File: src/rtl/change_dispenser.sv
// change_dispenser
// Pays out a change amount one coin at a time to the coin hopper. Coins are
// chosen greedily (quarter, dime, nickel) against the on-board stock of each
// type. When the request is finished, the block reports completion, any
// shortfall and the unpaid remainder.
//
// Handshakes: a transfer happens on a rising clk edge where valid && ready are
// both high. The sender holds valid and its payload (req_amt / coin) stable
// until that edge. The receiver may drive ready high or low at any time.
//
// Ports
//   clk, rst         clock; asynchronous active-high reset
//   req_valid/ready  change request handshake (ready only in IDLE)
//   req_amt          change amount in cents
//   coin_valid/ready coin offer to the hopper
//   coin             one-hot {dollar, half, quarter, dime, nickel}
//   done             one-cycle pulse when a request finishes
//   short            with done: request not fully paid
//   err              one-cycle pulse when a request is rejected
//   remaining        unpaid cents of the last finished request
//   refill_valid     add one coin of type refill_coin to stock
//   qty_q/d/n        current stock per coin type
//   dbg_state        FSM state (0 IDLE, 1 SELECT, 2 ISSUE, 3 FINISH)
module change_dispenser #(
  parameter int AMT_W      = 8,
  parameter int CNT_W      = 6,
  parameter int MAX_CHANGE = 95,
  parameter int INIT_Q     = 20,
  parameter int INIT_D     = 20,
  parameter int INIT_N     = 20
) (
  input  logic             clk,
  input  logic             rst,
  input  logic             req_valid,
  input  logic [AMT_W-1:0] req_amt,
  output logic             req_ready,
  output logic             coin_valid,
  output logic [4:0]       coin,
  input  logic             coin_ready,
  output logic             done,
  output logic             short,
  output logic             err,
  output logic [AMT_W-1:0] remaining,
  input  logic             refill_valid,
  input  logic [4:0]       refill_coin,
  output logic [CNT_W-1:0] qty_q,
  output logic [CNT_W-1:0] qty_d,
  output logic [CNT_W-1:0] qty_n,
  output logic [1:0]       dbg_state
);

  typedef enum logic [1:0] {
    S_IDLE   = 2'd0,
    S_SELECT = 2'd1,
    S_ISSUE  = 2'd2,
    S_FINISH = 2'd3
  } state_t;

  localparam logic [AMT_W-1:0] VAL_Q   = AMT_W'(25);
  localparam logic [AMT_W-1:0] VAL_D   = AMT_W'(10);
  localparam logic [AMT_W-1:0] VAL_N   = AMT_W'(5);
  localparam logic [AMT_W-1:0] MAX_AMT = AMT_W'(MAX_CHANGE);
  localparam logic [CNT_W-1:0] CNT_MAX = '1;

  localparam logic [4:0] COIN_Q = 5'b00100;
  localparam logic [4:0] COIN_D = 5'b00010;
  localparam logic [4:0] COIN_N = 5'b00001;

  state_t           state;
  logic [AMT_W-1:0] rem;

  logic             req_bad;
  logic             can_q, can_d, can_n;
  logic             handshake;
  logic [AMT_W-1:0] coin_val;
  logic             inc_q, inc_d, inc_n;
  logic             dec_q, dec_d, dec_n;

  assign req_ready = (state == S_IDLE);
  assign dbg_state = state;

  // Selection uses registered rem and stock, so a refill during SELECT
  // only affects selection from the next cycle onwards.
  always_comb begin
    req_bad   = (req_amt > MAX_AMT) || ((req_amt % AMT_W'(5)) != '0);
    can_q     = (rem >= VAL_Q) && (qty_q != '0);
    can_d     = (rem >= VAL_D) && (qty_d != '0);
    can_n     = (rem >= VAL_N) && (qty_n != '0);
    handshake = (state == S_ISSUE) && coin_valid && coin_ready;
    coin_val  = coin[2] ? VAL_Q : (coin[1] ? VAL_D : VAL_N);
    inc_q     = refill_valid && (refill_coin == COIN_Q);
    inc_d     = refill_valid && (refill_coin == COIN_D);
    inc_n     = refill_valid && (refill_coin == COIN_N);
    dec_q     = handshake && coin[2];
    dec_d     = handshake && coin[1];
    dec_n     = handshake && coin[0];
  end

  // A type is decremented only after it was selected with nonzero stock, and
  // stock only drops through that path, so the decrement cannot wrap.
  function automatic logic [CNT_W-1:0] next_qty(input logic [CNT_W-1:0] cur,
                                                input logic inc,
                                                input logic dec);
    if (inc && !dec)
      next_qty = (cur == CNT_MAX) ? cur : cur + CNT_W'(1);
    else if (dec && !inc)
      next_qty = cur - CNT_W'(1);
    else
      next_qty = cur;
  endfunction

  always_ff @(posedge clk or posedge rst) begin
    if (rst) begin
      qty_q <= CNT_W'(INIT_Q);
      qty_d <= CNT_W'(INIT_D);
      qty_n <= CNT_W'(INIT_N);
    end else begin
      qty_q <= next_qty(qty_q, inc_q, dec_q);
      qty_d <= next_qty(qty_d, inc_d, dec_d);
      qty_n <= next_qty(qty_n, inc_n, dec_n);
    end
  end

  always_ff @(posedge clk or posedge rst) begin
    if (rst) begin
      state      <= S_IDLE;
      rem        <= '0;
      coin_valid <= 1'b0;
      coin       <= '0;
      done       <= 1'b0;
      short      <= 1'b0;
      err        <= 1'b0;
      remaining  <= '0;
    end else begin
      done <= 1'b0;
      err  <= 1'b0;
      case (state)
        S_IDLE: begin
          if (req_valid) begin
            if (req_bad) begin
              err <= 1'b1;
            end else begin
              rem   <= req_amt;
              state <= S_SELECT;
            end
          end
        end
        S_SELECT: begin
          if (can_q || can_d || can_n) begin
            coin       <= can_q ? COIN_Q : (can_d ? COIN_D : COIN_N);
            coin_valid <= 1'b1;
            state      <= S_ISSUE;
          end else begin
            // Either fully paid (rem==0) or no usable coin left.
            done      <= 1'b1;
            short     <= (rem != '0);
            remaining <= rem;
            state     <= S_FINISH;
          end
        end
        S_ISSUE: begin
          if (handshake) begin
            rem        <= rem - coin_val;
            coin_valid <= 1'b0;
            coin       <= '0;
            state      <= S_SELECT;
          end
        end
        S_FINISH: begin
          state <= S_IDLE;
        end
        default: state <= S_IDLE;
      endcase
    end
  end

endmodule

File: config.mk
export PLATFORM = ihp-sg13g2
export DESIGN_NAME = change_dispenser
export DESIGN_NICKNAME = d
export VERILOG_FILES = /design/src/rtl/change_dispenser.sv
export SDC_FILE = /design/constraint.sdc
export NUM_CORES = 1
export LEC_CHECK = 0
export ABC_AREA = 1
export ABC_CLOCK_PERIOD_IN_PS = 1500
export BUFFER_PORTS_ARGS = -buffer_cell sg13g2_buf_4
export CAP_MARGIN = 20
export CORE_MARGIN = 20
export CORE_UTILIZATION = 45
export DETAILED_ROUTE_END_ITERATION = 8
export PLACE_DENSITY_LB_ADDON = 0.12
export SYNTH_ARGS = -nofsm -noshare
export SYNTH_HDL_FRONTEND = slang
export SYNTH_SLANG_ARGS = --single-unit
File: constraint.sdc
create_clock -name clk -period 1.5 [get_ports clk]
set_input_delay 0.225 -clock clk [delete_from_list [all_inputs] [get_ports clk]]
set_output_delay 0.225 -clock clk [all_outputs]
set_load 0.03 [all_outputs]
Word-level counts from Yosys, hierarchy flattened --
Cells that the tools add are included.
Word-level totals: logic and storage cells 117, bits in registers 45, input bits 18, output and inout bits 38
Operators by class: order comparisons 4, eq/ne operators 16, $add $sub $neg 7, bitwise operators 1, reductions and logical operators 44, mux-type cells 33, divide/modulo/power cells 1
Operator list (count):
- $mux 6 | 9
- $mux 8 | 3
- $add 6x1->6 const B | 3
- $eq 6x6->1 const B | 3
- $reduce_bool 6->1 | 3
- $sub 6x1->6 const B | 3
- $logic_and 1x1->1 | 17
- $pmux 8 s2 | 1
- $reduce_bool 8->1 | 2
- $mux 5 | 3
- $ne 2x2->1 const B | 7
- $pmux 5 s2 | 1
- $reduce_bool 2->1 | 5
- $ge 8x3->1 const B | 1
- $ge 8x4->1 const B | 1
- $ge 8x5->1 const B | 1
- $gt 8x7->1 const B | 1
- $mod 8x3->8 const B | 1
- $mux 1 | 8
- $mux 2 | 4
- $pmux 2 s4 | 1
- $reduce_and 2->1 | 4
- $sub 8x5->8 | 1
- $logic_not 1->1 | 6
- other kinds (13) | 17

Logic depth before layout (Yosys ltp) --
Gate-level depths: netlist of the first run.
depth in word-level cells 8, gate-level depth with buffers 21, gate-level depth less buffers 20

Worst setup path before layout of the first run --
Ideal clock, no wire load.
kind reg-to-reg, start point register state[1] (netlist: dbg_state[1]), end point register qty_d[4], library setup time 0.128 ns, period minus slack after synthesis 1.548 ns, path slack -0.048 ns, arrival 1.419 ns, stages on the path, launching flop included 15, buffers on the path 0, cell sequence dfrbpq_1 > nand2_2 > nor2_2 > nand2_1 > nand2_2 > xnor2_1 > nor2_1 > a21oi_2 > a21oi_2 > o21ai_1 > nand2_1 > inv_1 > o21ai_1 > a21oi_1 > xnor2_1
Between the ends: word-level cells in the longest chain between the ends 8, elaborated cells between the ends (all ways) 11
RTL lines:
- start: declaration | RTL line 69 | state_t state;
- start signal: assignment | RTL line 126 | state <= S_IDLE;
- start signal: assignment | RTL line 144 | state <= S_SELECT;
- start signal: assignment | RTL line 152 | state <= S_ISSUE;
- $eq 2x2->1 (*) | RTL line 89 | handshake = (state == S_ISSUE) && coin_valid && coin_ready;
- $logic_and 1x1->1 (*) (2 in series) | RTL line 89
- $logic_and 1x1->1 (*) | RTL line 95 | dec_d = handshake && coin[1];
- $logic_not 1->1 | RTL line 104 | if (inc && !dec)
- $logic_and 1x1->1 | RTL line 104
- $ne 2x2->1 (no source line) / $reduce_bool 2->1 (equally long branches)
- $reduce_and 2->1 (no source line)
- end signal: assignment | RTL line 115 | qty_d <= CNT_W'(INIT_D);
- end signal: assignment | RTL line 119 | qty_d <= next_qty(qty_d, inc_d, dec_d);
- end: declaration | RTL line 47 | output logic [CNT_W-1:0] qty_d,
Mark *: on every way between the ends. The rest lies on a longest branch, timed or not. A chain may end at the register's enable or synchronous reset.

Worst setup path in the final report of the first run --
start point input req_amt[6], end point register rem[0]
Between the ends: word-level cells in the longest chain between the ends 5, elaborated cells between the ends (all ways) 6
RTL lines:
- start: declaration | RTL line 35 | input logic [AMT_W-1:0] req_amt,
- $mod 8x3->8 | RTL line 85 | req_bad = (req_amt > MAX_AMT) || ((req_amt % AMT_W'(5)) != '0);
- $reduce_bool 8->1 | RTL line 85
- $logic_or 1x1->1 (*) | RTL line 85
- $ne 2x2->1 (no source line) (*)
- $reduce_and 4->1 (no source line) (*)
- end signal: assignment | RTL line 143 | rem <= req_amt;
- end signal: assignment | RTL line 163 | rem <= rem - coin_val;
- end: declaration | RTL line 70 | logic [AMT_W-1:0] rem;
Marked as above.

==> results of run 1 <==
-- report_power, final --
group | switching, mW | internal [mW]
clock network | 0.277 | 0.246
logic | 1.66 | 1.33
registers | 0.299 | 2.19
-- final timing paths --
check / end / start
setup / recovery: rem[0] / req_amt[6]
hold / removal: err / req_valid
setup reg to reg: qty_d[5] / dbg_state[0]
hold reg to reg: remaining[4] / remaining[4]
max in group asynchronous: remaining[4] / rst
min in group asynchronous: qty_n[0] / rst
-- cell usage in the layout, fill, tap and decap left out, types with 2 or more instances in the layout --
| master | n |
|---|---|
| sg13g2_a21o_1 | 2 |
| sg13g2_a21oi_1 | 22 |
| sg13g2_a21oi_2 | 9 |
| sg13g2_a22oi_1 | 5 |
| sg13g2_and2_1 | 2 |
| sg13g2_buf_1 | 98 |
| sg13g2_buf_16 | 2 |
| sg13g2_buf_2 | 9 |
| sg13g2_buf_4 | 61 |
| sg13g2_buf_8 | 4 |
| sg13g2_dfrbpq_1 | 41 |
| sg13g2_dfrbpq_2 | 2 |
| sg13g2_inv_1 | 49 |
| sg13g2_inv_8 | 2 |
| sg13g2_nand2_1 | 47 |
| sg13g2_nand2_2 | 48 |
| sg13g2_nand2b_1 | 3 |
| sg13g2_nand3_1 | 15 |
| sg13g2_nand3b_1 | 3 |
| sg13g2_nand4_1 | 14 |
| sg13g2_nor2_1 | 33 |
| sg13g2_nor2_2 | 6 |
| sg13g2_nor2b_1 | 2 |
| sg13g2_nor2b_2 | 3 |
| sg13g2_nor3_1 | 2 |
| sg13g2_nor3_2 | 2 |
| sg13g2_nor4_1 | 2 |
| sg13g2_o21ai_1 | 38 |
| sg13g2_tielo | 2 |
| sg13g2_xnor2_1 | 22 |
| sg13g2_xor2_1 | 5 |
-- worst max-delay path, stage by stage --
cell and delay, ns:
sg13g2_buf_16 0.06, sg13g2_inv_8 0.02, sg13g2_nand3_1 0.12, sg13g2_nand2_2 0.07, sg13g2_buf_1 0.08, sg13g2_nand2_2 0.07
sg13g2_nand2_2 0.05, sg13g2_nand2_1 0.05, sg13g2_nand2_1 0.05, sg13g2_nand2_2 0.07, sg13g2_o21ai_1 0.12, sg13g2_nand2_2 0.09
sg13g2_nand2_2 0.04, sg13g2_nand2_2 0.05, sg13g2_nor2_2 0.06, sg13g2_nand2_2 0.05, sg13g2_nand2_2 0.05, sg13g2_nand3_1 0.14
sg13g2_buf_8 0.13, sg13g2_nand2_2 0.03, sg13g2_nand2_2 0.04
-- registers in the layout (all words and copies together) (netlist names) --
register,flops
coin,3
coin_valid,1
dbg_state,2
done,1
err,1
qty_d,6
qty_n,6
qty_q,6
rem,8
remaining,8
short,1
-- per-stage QoR --
step                TNS [ns]  worst slack, ns  instance area, um2  util (%)  total power [mW]
floorplan           -0.09584         -0.01299                5242         -             4.210
global placement      -1.842          -0.1733                6644     60.82             5.257
CTS                        0        0.0007538                6829     62.51             5.855
finish               -0.2989         -0.04201                7156     65.50             6.002
detailed placement    -2.671          -0.2461                6644     60.82             5.309
global route          -1.978          -0.1734                7156     65.50             6.405
-- routing by layer --
metal / global-route usage [%] / wire length (um)
Metal2: 17.48 / 6023
Metal3: 10.88 / 4687
Metal4: 0.06420 / 198
Metal5: 0 / 7
-- logic make-up (layout without fill, tap and decap cells) --
kind of cell    Yosys count  count (layout)  synth area share [%]
buf+inv                  58             227                 6.921
xor+xnor                 27              27                 7.550
flops                    43              43                 40.58
compound gates           76              76                 13.80
simple gates            184             184                 31.00
other cells               1               2                0.1398
-- area by class of cell --
class,instances,area share [%]
timing repair buffer,163,24.01
tie,2,0.2028
clock buffer,11,2.028
inverter,48,4.108
sequential,43,29.49
multi-input combinational,287,39.78
clock inverter,5,0.3803
-- repair_timing --
action,in CTS,in global routing
setup buffers,0,19
pin swaps,1,14
endpoints found under the setup margin,2,27
hold buffers,0,0
gates resized for setup,3,32
==> summary by stage, run 1 <==
Outcome
The run finished, with violations left. The final reports fail on setup timing.

Yosys
The largest area contributor in the synthesized netlist is sg13g2_dfrbpq_1. The instance count of the mapped netlist is a little under 400. The Yosys warning count is 1. The most instantiated flip-flop cell in the synthesis netlist is sg13g2_dfrbpq_1. The proportion of netlist area held by the largest area contributor is 40.58%.

The post-synthesis instance area is 5191 um2. The number of flip-flops and latches in the synthesized netlist is 43. The dominant cell by count in the synthesized netlist is sg13g2_nand2_1. The number of distinct library cells after synthesis is 30. By area the synthesized netlist is led by sg13g2_dfrbpq_1 (41%), sg13g2_nand2_1 (8.9%), sg13g2_o21ai_1 (6.6%), sg13g2_nand2_2 (6.5%), sg13g2_xnor2_1 (6.2%). The average footprint of a synthesized cell is around 13 um2. By count the netlist is led by sg13g2_nand2_1 (64), sg13g2_inv_1 (44), sg13g2_dfrbpq_1 (43). After synthesis, flip-flops and latches occupy 40.58% of the total area.

Floorplan
The top-level I/O count is 56. The floorplan step defined a core boundary enclosing roughly 11000 um2. The width of the die is 147.4 um.

The initialized floorplan defines 27 standard-cell rows. The die extent in y is 147.4 um. The initial utilization of the core area, before any placement, comes to 47.52%. The number of tapcells is 0. The die covers 21730 um2.

Finish
The final layout net count is 572. The finished layout holds ~560 standard cells, fillers aside. In the final layout, the multi-input gates occupy ~2800 um2. Of the cells placed in the final design, the portion with a size suffix greater than 1 is a little over a quarter. Summing all flip-flop and latch instances after layout gives between 2000 and 2500 um2.

The count of fill cells added during filler insertion is roughly 620. The synthesis-to-layout area growth is 37.85%. The number of antenna diodes in the final layout is 0.

Worst hold path
The cell depth of the worst hold path is 3. The type of the tightest min-delay check is primary input to flop.

Routing
The detailed router placed about 3000 vias in this run. The mean routed wirelength per cell is slightly below 20 um. The number of DRC markers after the initial detailed-route iteration is about 140. The average vias per placed instance is about 5.3. The count of unresolved DRC violations after routing is 0. The detail route stage leaves a number of antenna-violating nets equal to 0. For this block, the routed nets add up to roughly 11 mm of wire. The pre-antenna-repair detailed-routing pass consisted of 4 iterations.

Critical path
Along the worst path, the maximum fanout reaches 8. Data on the critical path arrives at its endpoint at about 1.7 ns. The setup slack of the worst register-to-register path is approximately 0.030 ns. STA classifies the critical path endpoint as a flop. Data on the critical path is required at its endpoint by ~1.6 ns.

The type of the worst setup path is primary input to flop. Measured in cells, the most critical reg-to-reg path has a length of 15. The critical path launch point type is a primary input.

Timing
In this run the tightest slew margin relative to its limit is roughly 90%. The worst-case clock skew is 0.009075 ns. The final critical-path setup slack is -0.04201 ns.

The slew at the pin with the worst max-slew slack is roughly 0.23 ns. The number of failing hold endpoints at the final stage was 0. The number of endpoints failing setup at the final stage is 8. Based on the critical path, the design can be clocked at up to 648.5 MHz. Setup repair after global routing could not meet its margin everywhere. The total count of max-transition violations in the final report is 0. The worst hold slack is roughly 0.15 ns. The shortest period the worst path allows is 1.542 ns. The max-fanout violation count is 0. The fraction of the cycle the final worst path needs is 102.8%.

Clock network
TritonCTS built the clock tree. The clock insertion delay at the later pin of the skew report is 0.23 ns. The number of buffers added by the clock tree synthesis step is 9.

The count of H-tree levels built during CTS is 3. The clock root buffer is sg13g2_buf_4. The number of buffers between clock root and the deepest sink is 2.

The clock transition at the register clock pins on the worst setup and hold paths after CTS is ~0.050 ns. The number of sinks driven by the clock tree is 43.

Placed design
The post-placement cell count is about 530. The HPWL after detailed placement is roughly 8.6 mm. The congestion estimate from routability-driven global placement came to between 0.5 and 0.6. In this run the tool buffered the top-level ports with 53 buffer cells.

Global routing
For this run, the total global-route usage over all layers was measured as 6.905%. The total overflow left after global routing is 0. The maximum number of pins on one net before global-route repair is 9. The number of global-route vias before repair came to 2907.

The number of antenna violations at the first check in global routing is 0. The first-pass GRT wire length is 17.21 mm.

Pwr
The ratio of total power to cell area is between 800 and 900 nW/um2. The worst vdd rail ir drop is roughly 0.013 V. The standby leakage power is 274.6 nW.

Job
The tool flagged a number of max-cap violations equal to 0.
Power figures use the tool's default switching activity.
==> run 2: changes to the inputs <==
- CORE_UTILIZATION: 45 -> 50
- PLACE_DENSITY: default -> 0.74
- PLACE_DENSITY_LB_ADDON: 0.12 -> default
- REMOVE_ABC_BUFFERS: default -> 1
==> summary by stage, run 2 (synthesis results as in run 1) <==
Pwr
The worst vdd rail ir drop is 0.01458 V (+16%). The ratio of total power to cell area is 850.1 nW/um2 (+1.4%). The standby leakage power is 228.3 nW (-17%).

Critical path
The biggest fanout along the worst timing path is 8 (unchanged). The worst path arrival time is 1.67 ns (about the same). The critical path launch point type is a primary input.

The endpoint identified for the worst register-to-register timing path is qty_d[4]. The data required time at the worst endpoint is 1.62 ns (about the same). The type of the worst setup path is primary input to flop. The start of the worst register-to-register path is dbg_state[0].

The setup slack of the worst register-to-register path is -0.01 ns (-0.04 ns). The logic depth of the worst register-to-register path is 15 (unchanged). The endpoint kind of the worst setup timing path is a flop.

Finish
In the final layout, the registers with the most flip-flops are rem: 8 flops, remaining: 8 flops. The number of standard cells in the layout, taps in and fillers out was 550 (-1.6%). The area growth from synthesis to layout is 35.30%. The count of fill cells added during filler insertion came to 504 (-19%). The final layout net count is 565 (-1.2%).

The library cell used most frequently in the layout, excluding fill and tap cells, is sg13g2_buf_1. The count of antenna diodes in the layout was 0 (unchanged). The share of layout cells above drive strength 1 is 26.18% (-0.83 points).

In the layout the commonest cells are sg13g2_buf_1 (93), sg13g2_buf_4 (60), sg13g2_nand2_1 (50), sg13g2_inv_1 (49), sg13g2_nand2_2 (45).

Timing
The top achievable clock speed was 644.8 MHz (-0.58%). The max-fanout violation count is 0 (unchanged). The worst-case clock skew is 0.006096 ns (-0.002979 ns). The number of endpoints failing setup at the final stage is 11 (+3). The number of failing hold endpoints at the final stage is 0 (unchanged). Setup repair after global routing could not meet its margin everywhere. The slew at the pin with the worst max-slew slack is 0.2494 ns (+0.01823 ns).

The shortest period the worst path allows is 1.551 ns (+0.008975 ns). The max-slew headroom at the worst pin is 90.05% (-0.73 points). The final critical-path setup slack was -0.05098 ns (-0.008975 ns). The fraction of the cycle the final worst path needs is 103.4% (+0.60 points). The worst hold slack is 0.1704 ns (+0.01986 ns).

The total count of max-transition violations in the final report was 0 (unchanged).

Global routing
The overall routing resource usage is 7.704% (+0.80 points). The maximum number of pins on one net before global-route repair is 9 (unchanged). The number of global-route vias before repair came to 2922 (+0.52%). The number of antenna violations at the first check in global routing came to 0 (unchanged). The first-pass GRT wire length was 17.47 mm (+1.5%).

The overflow left after global routing is 0 (unchanged).

Routing
The count of unresolved DRC violations after routing was 0 (unchanged). The number of vias after detailed routing is 3032 (+2.6%). The count of TritonRoute iterations in the first routing pass is 4 (unchanged). The number of DRC markers after the initial detailed-route iteration was 248 (+81%). The average vias per placed instance was 5.513 (+4.3%). The antenna violation net count after detailed routing is 0 (unchanged). The mean routed wirelength per cell was 21.05 um (+7.8%). The sum of routed wire length over all layers is 11.58 mm (+6.1%).

Placed design
The placer's final routability congestion estimate is 0.5050 (-0.69%). The post-placement cell count is 511 (-2.7%). The final HPWL from detailed placement came to 8.803 mm (+2.3%). The number of port buffers came to 53 (unchanged).

Job
The number of maximum-capacitance violations is 0 (unchanged).

Floorplan
The die extent in y is 141.9 um (-3.7%). The top-level I/O count was 56 (unchanged). The area of the die was 20130 um2 (-7.3%). The initial cell density of the core is 52.15% (+4.6 points).

The number of tapcells came to 0 (unchanged). The width of the die is 141.9 um (-3.7%). The number of core rows came to 26 (-3.7%). The placeable core region is 9954 um2 (-8.9%).

Clock network
The clock transition at the register clock pins on the worst setup and hold paths after CTS is 0.04 ns (about the same). The number of buffers inserted by hold repair at cts was 0 (unchanged). TritonCTS built the clock tree. The tree is rooted in a sg13g2_buf_4. The number of sinks driven by the clock tree was 43 (unchanged).

The number of buffers between clock root and the deepest sink is 2 (unchanged). The clock insertion delay at the later pin of the skew report is 0.23 ns (about the same). The count of H-tree levels built during CTS is 3 (unchanged). The number of buffers added by the clock tree synthesis step is 9 (unchanged).

Worst hold path
The min-delay analysis places its worst path in the category primary input to flop. For hold timing, the worst endpoint is err. The startpoint identified for the worst hold timing path is req_valid. The cell depth of the worst hold path is 3 (unchanged).

Outcome
The run finished, with violations left. The final reports fail on setup timing.
[run 2: cell types whose count changed in the layout (fill, tap and decap cells not counted), moves of 2 or more]
cell / change
sg13g2_buf_1: -5
sg13g2_nand2_1: +3
sg13g2_buf_2: -2
sg13g2_nand2_2: -3
[run 2: power by group]
part | switching (mW) | internal, mW | total [mW]
Clock | 0.264 | 0.231 | 0.495
Combinational | 1.69 | 1.30 | 2.98
Sequential | 0.304 | 2.19 | 2.49
Total | 2.26 | 3.72 | 5.97
[run 2: repair_timing]
item	4_1_cts	5_1_grt
resized for setup	3	39
gates cloned	0	0
setup buffers	4	22
pin swaps	2	22
setup endpoints to repair	3	32
[run 2: cell type report]
type	instances	area, um2	area share, %
sequential	43	2108	30.02
clock inverter	5	27.22	0.3875
tie	2	14.52	0.2067
multi-input combinational	287	2838	40.40
clock buffer	9	130.6	1.860
inverter	48	286.7	4.082
timing repair buffer	156	1618	23.04
[run 2: through the flow]
step                power (mW)  setup slack, ns  util [%]  setup TNS, ns  cell area [um2]
global route             6.365          -0.1663     70.56         -2.498             7024
global placement         5.180          -0.1598     65.07         -1.661             6477
detailed placement       5.260          -0.2203     65.07         -2.557             6477
CTS                      5.792      -0.00005818     67.06    -0.00005818             6675
floorplan                4.140          -0.2366         -         -2.486             5115
finish                   5.971         -0.05098     70.56        -0.4030             7024
[run 2: worst max-delay path by stage]
stage	start	endpoint	slack, ns
floorplan	req_amt[5]	rem[0]	-0.24
global placement	req_amt[5]	rem[4]	-0.16
detailed placement	req_amt[5]	rem[7]	-0.22
CTS	dbg_state[0]	qty_n[5]	-0.00006
global route	req_amt[5]	rem[7]	-0.17
finish	req_amt[5]	rem[3]	-0.05
[run 2: routing by layer]
metal,global-route usage (%),up-vias,wire [um]
Metal1,-,1617,-
Metal3,11.98,77,4952
Metal4,0,0,471
Metal2,19.79,1338,6155
Metal5,0,-,0
[run 2: critical path, cell delays in order]
cell            delay [ns]
sg13g2_buf_8          0.06
sg13g2_inv_4          0.03
sg13g2_nand3_1        0.12
sg13g2_nand2_2        0.07
sg13g2_nor2b_2        0.04
sg13g2_nor2_2         0.08
sg13g2_nand3_1        0.12
sg13g2_nand2_1        0.08
sg13g2_nor2b_2        0.04
sg13g2_nor2_1         0.06
sg13g2_nand2_1        0.07
sg13g2_nand2_2        0.05
sg13g2_buf_1          0.08
sg13g2_a21oi_2        0.03
sg13g2_nor2_2         0.06
sg13g2_nand2_2        0.05
sg13g2_nand2_2        0.06
sg13g2_nand3_1        0.14
sg13g2_buf_8          0.13
sg13g2_nand2_2        0.04
sg13g2_nand2_2        0.04
==> run 3: changes to the inputs <==
- GPL_ROUTABILITY_DRIVEN: default -> 0
- SKIP_CTS_REPAIR_TIMING: default -> 1
==> summary by stage, run 3 (synthesis results as in run 1) <==
Outcome
The flow ran to the end, but the final reports show violations. The checks that failed: setup timing.

Pwr
The net switching power is 2.276 mW (+0.92%). The sequential cell fraction of total power is 41.5% (-0.2 points). The power share of the combinational group was 50.2% (+0.2 points). The internal power contribution is 3.728 mW (+0.34%).

The switching share of total power is 37.91% (+0.14 points). The ratio of total power to cell area is 853.6 nW/um2 (+0.41%). The standby leakage power came to 226.7 nW (-0.72%). The worst vdd rail ir drop is 0.01014 V (-30%).

The fraction of power consumed by the clock network was 8.3% (about the same).

Clock network
The number of buffers added by the clock tree synthesis step was 9 (unchanged). The clock insertion delay at the later pin of the skew report came to 0.23 ns (about the same). The clock transition at the register clock pins on the worst setup and hold paths after CTS is 0.04 ns (about the same).

The number of sinks driven by the clock tree was 43 (unchanged). The count of H-tree levels built during CTS is 3 (unchanged). The number of buffers between clock root and the deepest sink is 2 (unchanged). The clock tree from TritonCTS is done. The clock root buffer is sg13g2_buf_4.

Timing
The slew at the pin with the worst max-slew slack is 0.2543 ns (+0.004935 ns). The number of failing hold endpoints at the final stage is 0 (unchanged). The max-slew headroom at the worst pin is 89.86% (-0.20 points). The number of endpoints failing setup at the final stage is 12 (+1).

The top achievable clock speed is 643.6 MHz (-0.19%). The worst hold slack is 0.1672 ns (-0.003237 ns). The shortest period the worst path allows is 1.554 ns (+0.002897 ns).

The max-fanout violation count came to 0 (unchanged). The final total negative setup slack is -0.4611 ns (-0.05806 ns). The fraction of the cycle the final worst path needs is 103.6% (+0.19 points). The worst-case clock skew is 0.005899 ns (-0.0001975 ns). Setup repair after global routing could not meet its margin everywhere. The total count of max-transition violations in the final report is 0 (unchanged). The final critical-path setup slack came to -0.05388 ns (-0.002897 ns).

Global routing
The Metal4 demand-to-capacity share in global routing is 0% (unchanged). The overall routing resource usage is 7.638% (-0.066 points). The overflow left after global routing is 0 (unchanged). The Metal3 track demand over resource in global routing came to 11.93% (-0.053 points).

The number of global-route vias before repair is 2912 (-0.34%). The first-pass GRT wire length is 17.34 mm (-0.70%). The number of antenna violations at the first check in global routing is 0 (unchanged). The layer with the highest usage after global routing is Metal2.

The global routing Metal2 resource utilization was 19.56% (-0.24 points). The maximum number of pins on one net before global-route repair came to 9 (unchanged).

Routing
The number of DRC markers after the initial detailed-route iteration is 191 (-23%). The sum of routed wire length over all layers is 11.64 mm (+0.50%). The average vias per placed instance is 5.613 (+1.8%).

The mean routed wirelength per cell was 21.16 um (+0.50%). The count of TritonRoute iterations in the first routing pass is 4 (unchanged). The antenna violation net count after detailed routing is 0 (unchanged). The count of unresolved DRC violations after routing is 0 (unchanged).

The number of vias after detailed routing is 3087 (+1.8%).

Floorplan
The area of the die is 20130 um2 (unchanged). The initial cell density of the core is 52.15% (unchanged). The die extent in y came to 141.9 um (unchanged). The width of the die was 141.9 um (unchanged).

The top-level I/O count was 56 (unchanged). The number of tapcells was 0 (unchanged). The placeable core region is 9954 um2 (unchanged). The number of core rows came to 26 (unchanged).

Finish
The top cell types in the final layout, fill and taps aside, are sg13g2_buf_1 (93), sg13g2_buf_4 (60), sg13g2_nand2_1 (49), sg13g2_inv_1 (46), sg13g2_nand2_2 (46). The flip-flop and latch area is 2108 um2 (unchanged). The most common cell after layout, fill and taps aside is sg13g2_buf_1.

The count of antenna diodes in the layout is 0 (unchanged). The finished layout cell area was 7034 um2 (+0.16%). Relative to the synthesized area, the layout overhead comes to 35.51%.

The final layout net count was 565 (unchanged). The area of the multi-input gates is 2843 um2 (+0.19%). The share of the core filled with cells in the final layout came to 70.67% (+0.11 points). The largest registers in the layout are rem: 8 flops, remaining: 8 flops. The count of fill cells added during filler insertion is 509 (+0.99%). The share of layout cells above drive strength 1 was 26.91% (+0.73 points).

Critical path
STA classifies the critical path endpoint as a flop. The logic depth of the worst register-to-register path was 15 (unchanged). The biggest fanout along the worst timing path came to 8 (unchanged). The data required time at the worst endpoint was 1.62 ns (about the same). The most critical setup path has its startpoint at req_amt[5]. The worst path arrival time is 1.67 ns (about the same). The critical path launch point type is a primary input.

The start of the worst register-to-register path is dbg_state[0]. The critical path is of the primary input to flop type.

Worst hold path
The cell depth of the worst hold path is 3 (unchanged). The startpoint identified for the worst hold timing path is req_valid. The tightest min-delay check is of the primary input to flop type.

Job
The number of maximum-capacitance violations is 0 (unchanged).

Placed design
The post-place instance area is 6477 um2 (unchanged). The final HPWL from detailed placement is 8.803 mm (unchanged). The number of port buffers is 53 (unchanged). The worst slack at placement is -0.2203 ns (unchanged).
[run 3: power groups by stage]
stage / clock network (mW) / registers [mW] / logic (mW)
after global routing: 0.559 / 2.53 / 3.30
final: 0.496 / 2.49 / 3.02
after global placement: 0 / 2.48 / 2.70
after CTS: 0.509 / 2.47 / 2.79
after detailed placement: 0 / 2.49 / 2.77
after floorplan: 0 / 2.71 / 1.43
[run 3: per-stage QoR]
step,total power [mW],cells
after CTS,5.775,525
after detailed placement,5.260,511
after floorplan,4.140,380
after global placement,5.180,511
final,6.004,550
after global routing,6.387,550
[run 3: layout make-up]
type                    instances  area share [%]
inverters                      48           4.153
flip-flops and latches         43           29.97
clock buffers                   9           1.857
repair buffers                156           23.01
clock inverters                 5          0.3869
multi-input cells             287           40.42
tie cells                       2          0.2063
[run 3: layer usage]
metal | part of all wire, % | wire length, um
Metal5 | 0 | 0
Metal2 | 53 | 6207
Metal4 | 3.9 | 453
Metal3 | 43 | 4975
[run 3: worst max-delay path, cell delays in order]
cell and delay, ns:
sg13g2_buf_8 0.06, sg13g2_inv_4 0.03, sg13g2_nand3_1 0.12, sg13g2_nand2_2 0.07
sg13g2_nor2b_2 0.04, sg13g2_nor2_2 0.08, sg13g2_nand3_1 0.12, sg13g2_nand2_1 0.08
sg13g2_nor2b_2 0.04, sg13g2_nor2_1 0.06, sg13g2_nand2_1 0.07, sg13g2_nand2_2 0.05
sg13g2_buf_1 0.08, sg13g2_a21oi_2 0.03, sg13g2_nor2_2 0.06, sg13g2_nand2_2 0.05
sg13g2_nand2_2 0.05, sg13g2_nand3_1 0.14, sg13g2_buf_8 0.13, sg13g2_nand2_2 0.04
sg13g2_nand2_2 0.04
[run 3: final timing paths]
kind                       endpoint  slack [ns]
max in group asynchronous  qty_d[3]        0.85
min in group asynchronous    rem[4]        0.49
setup reg to reg           qty_d[5]       -0.02
setup / recovery             rem[3]       -0.05
hold / removal                  err        0.17
hold reg to reg              rem[1]        0.30
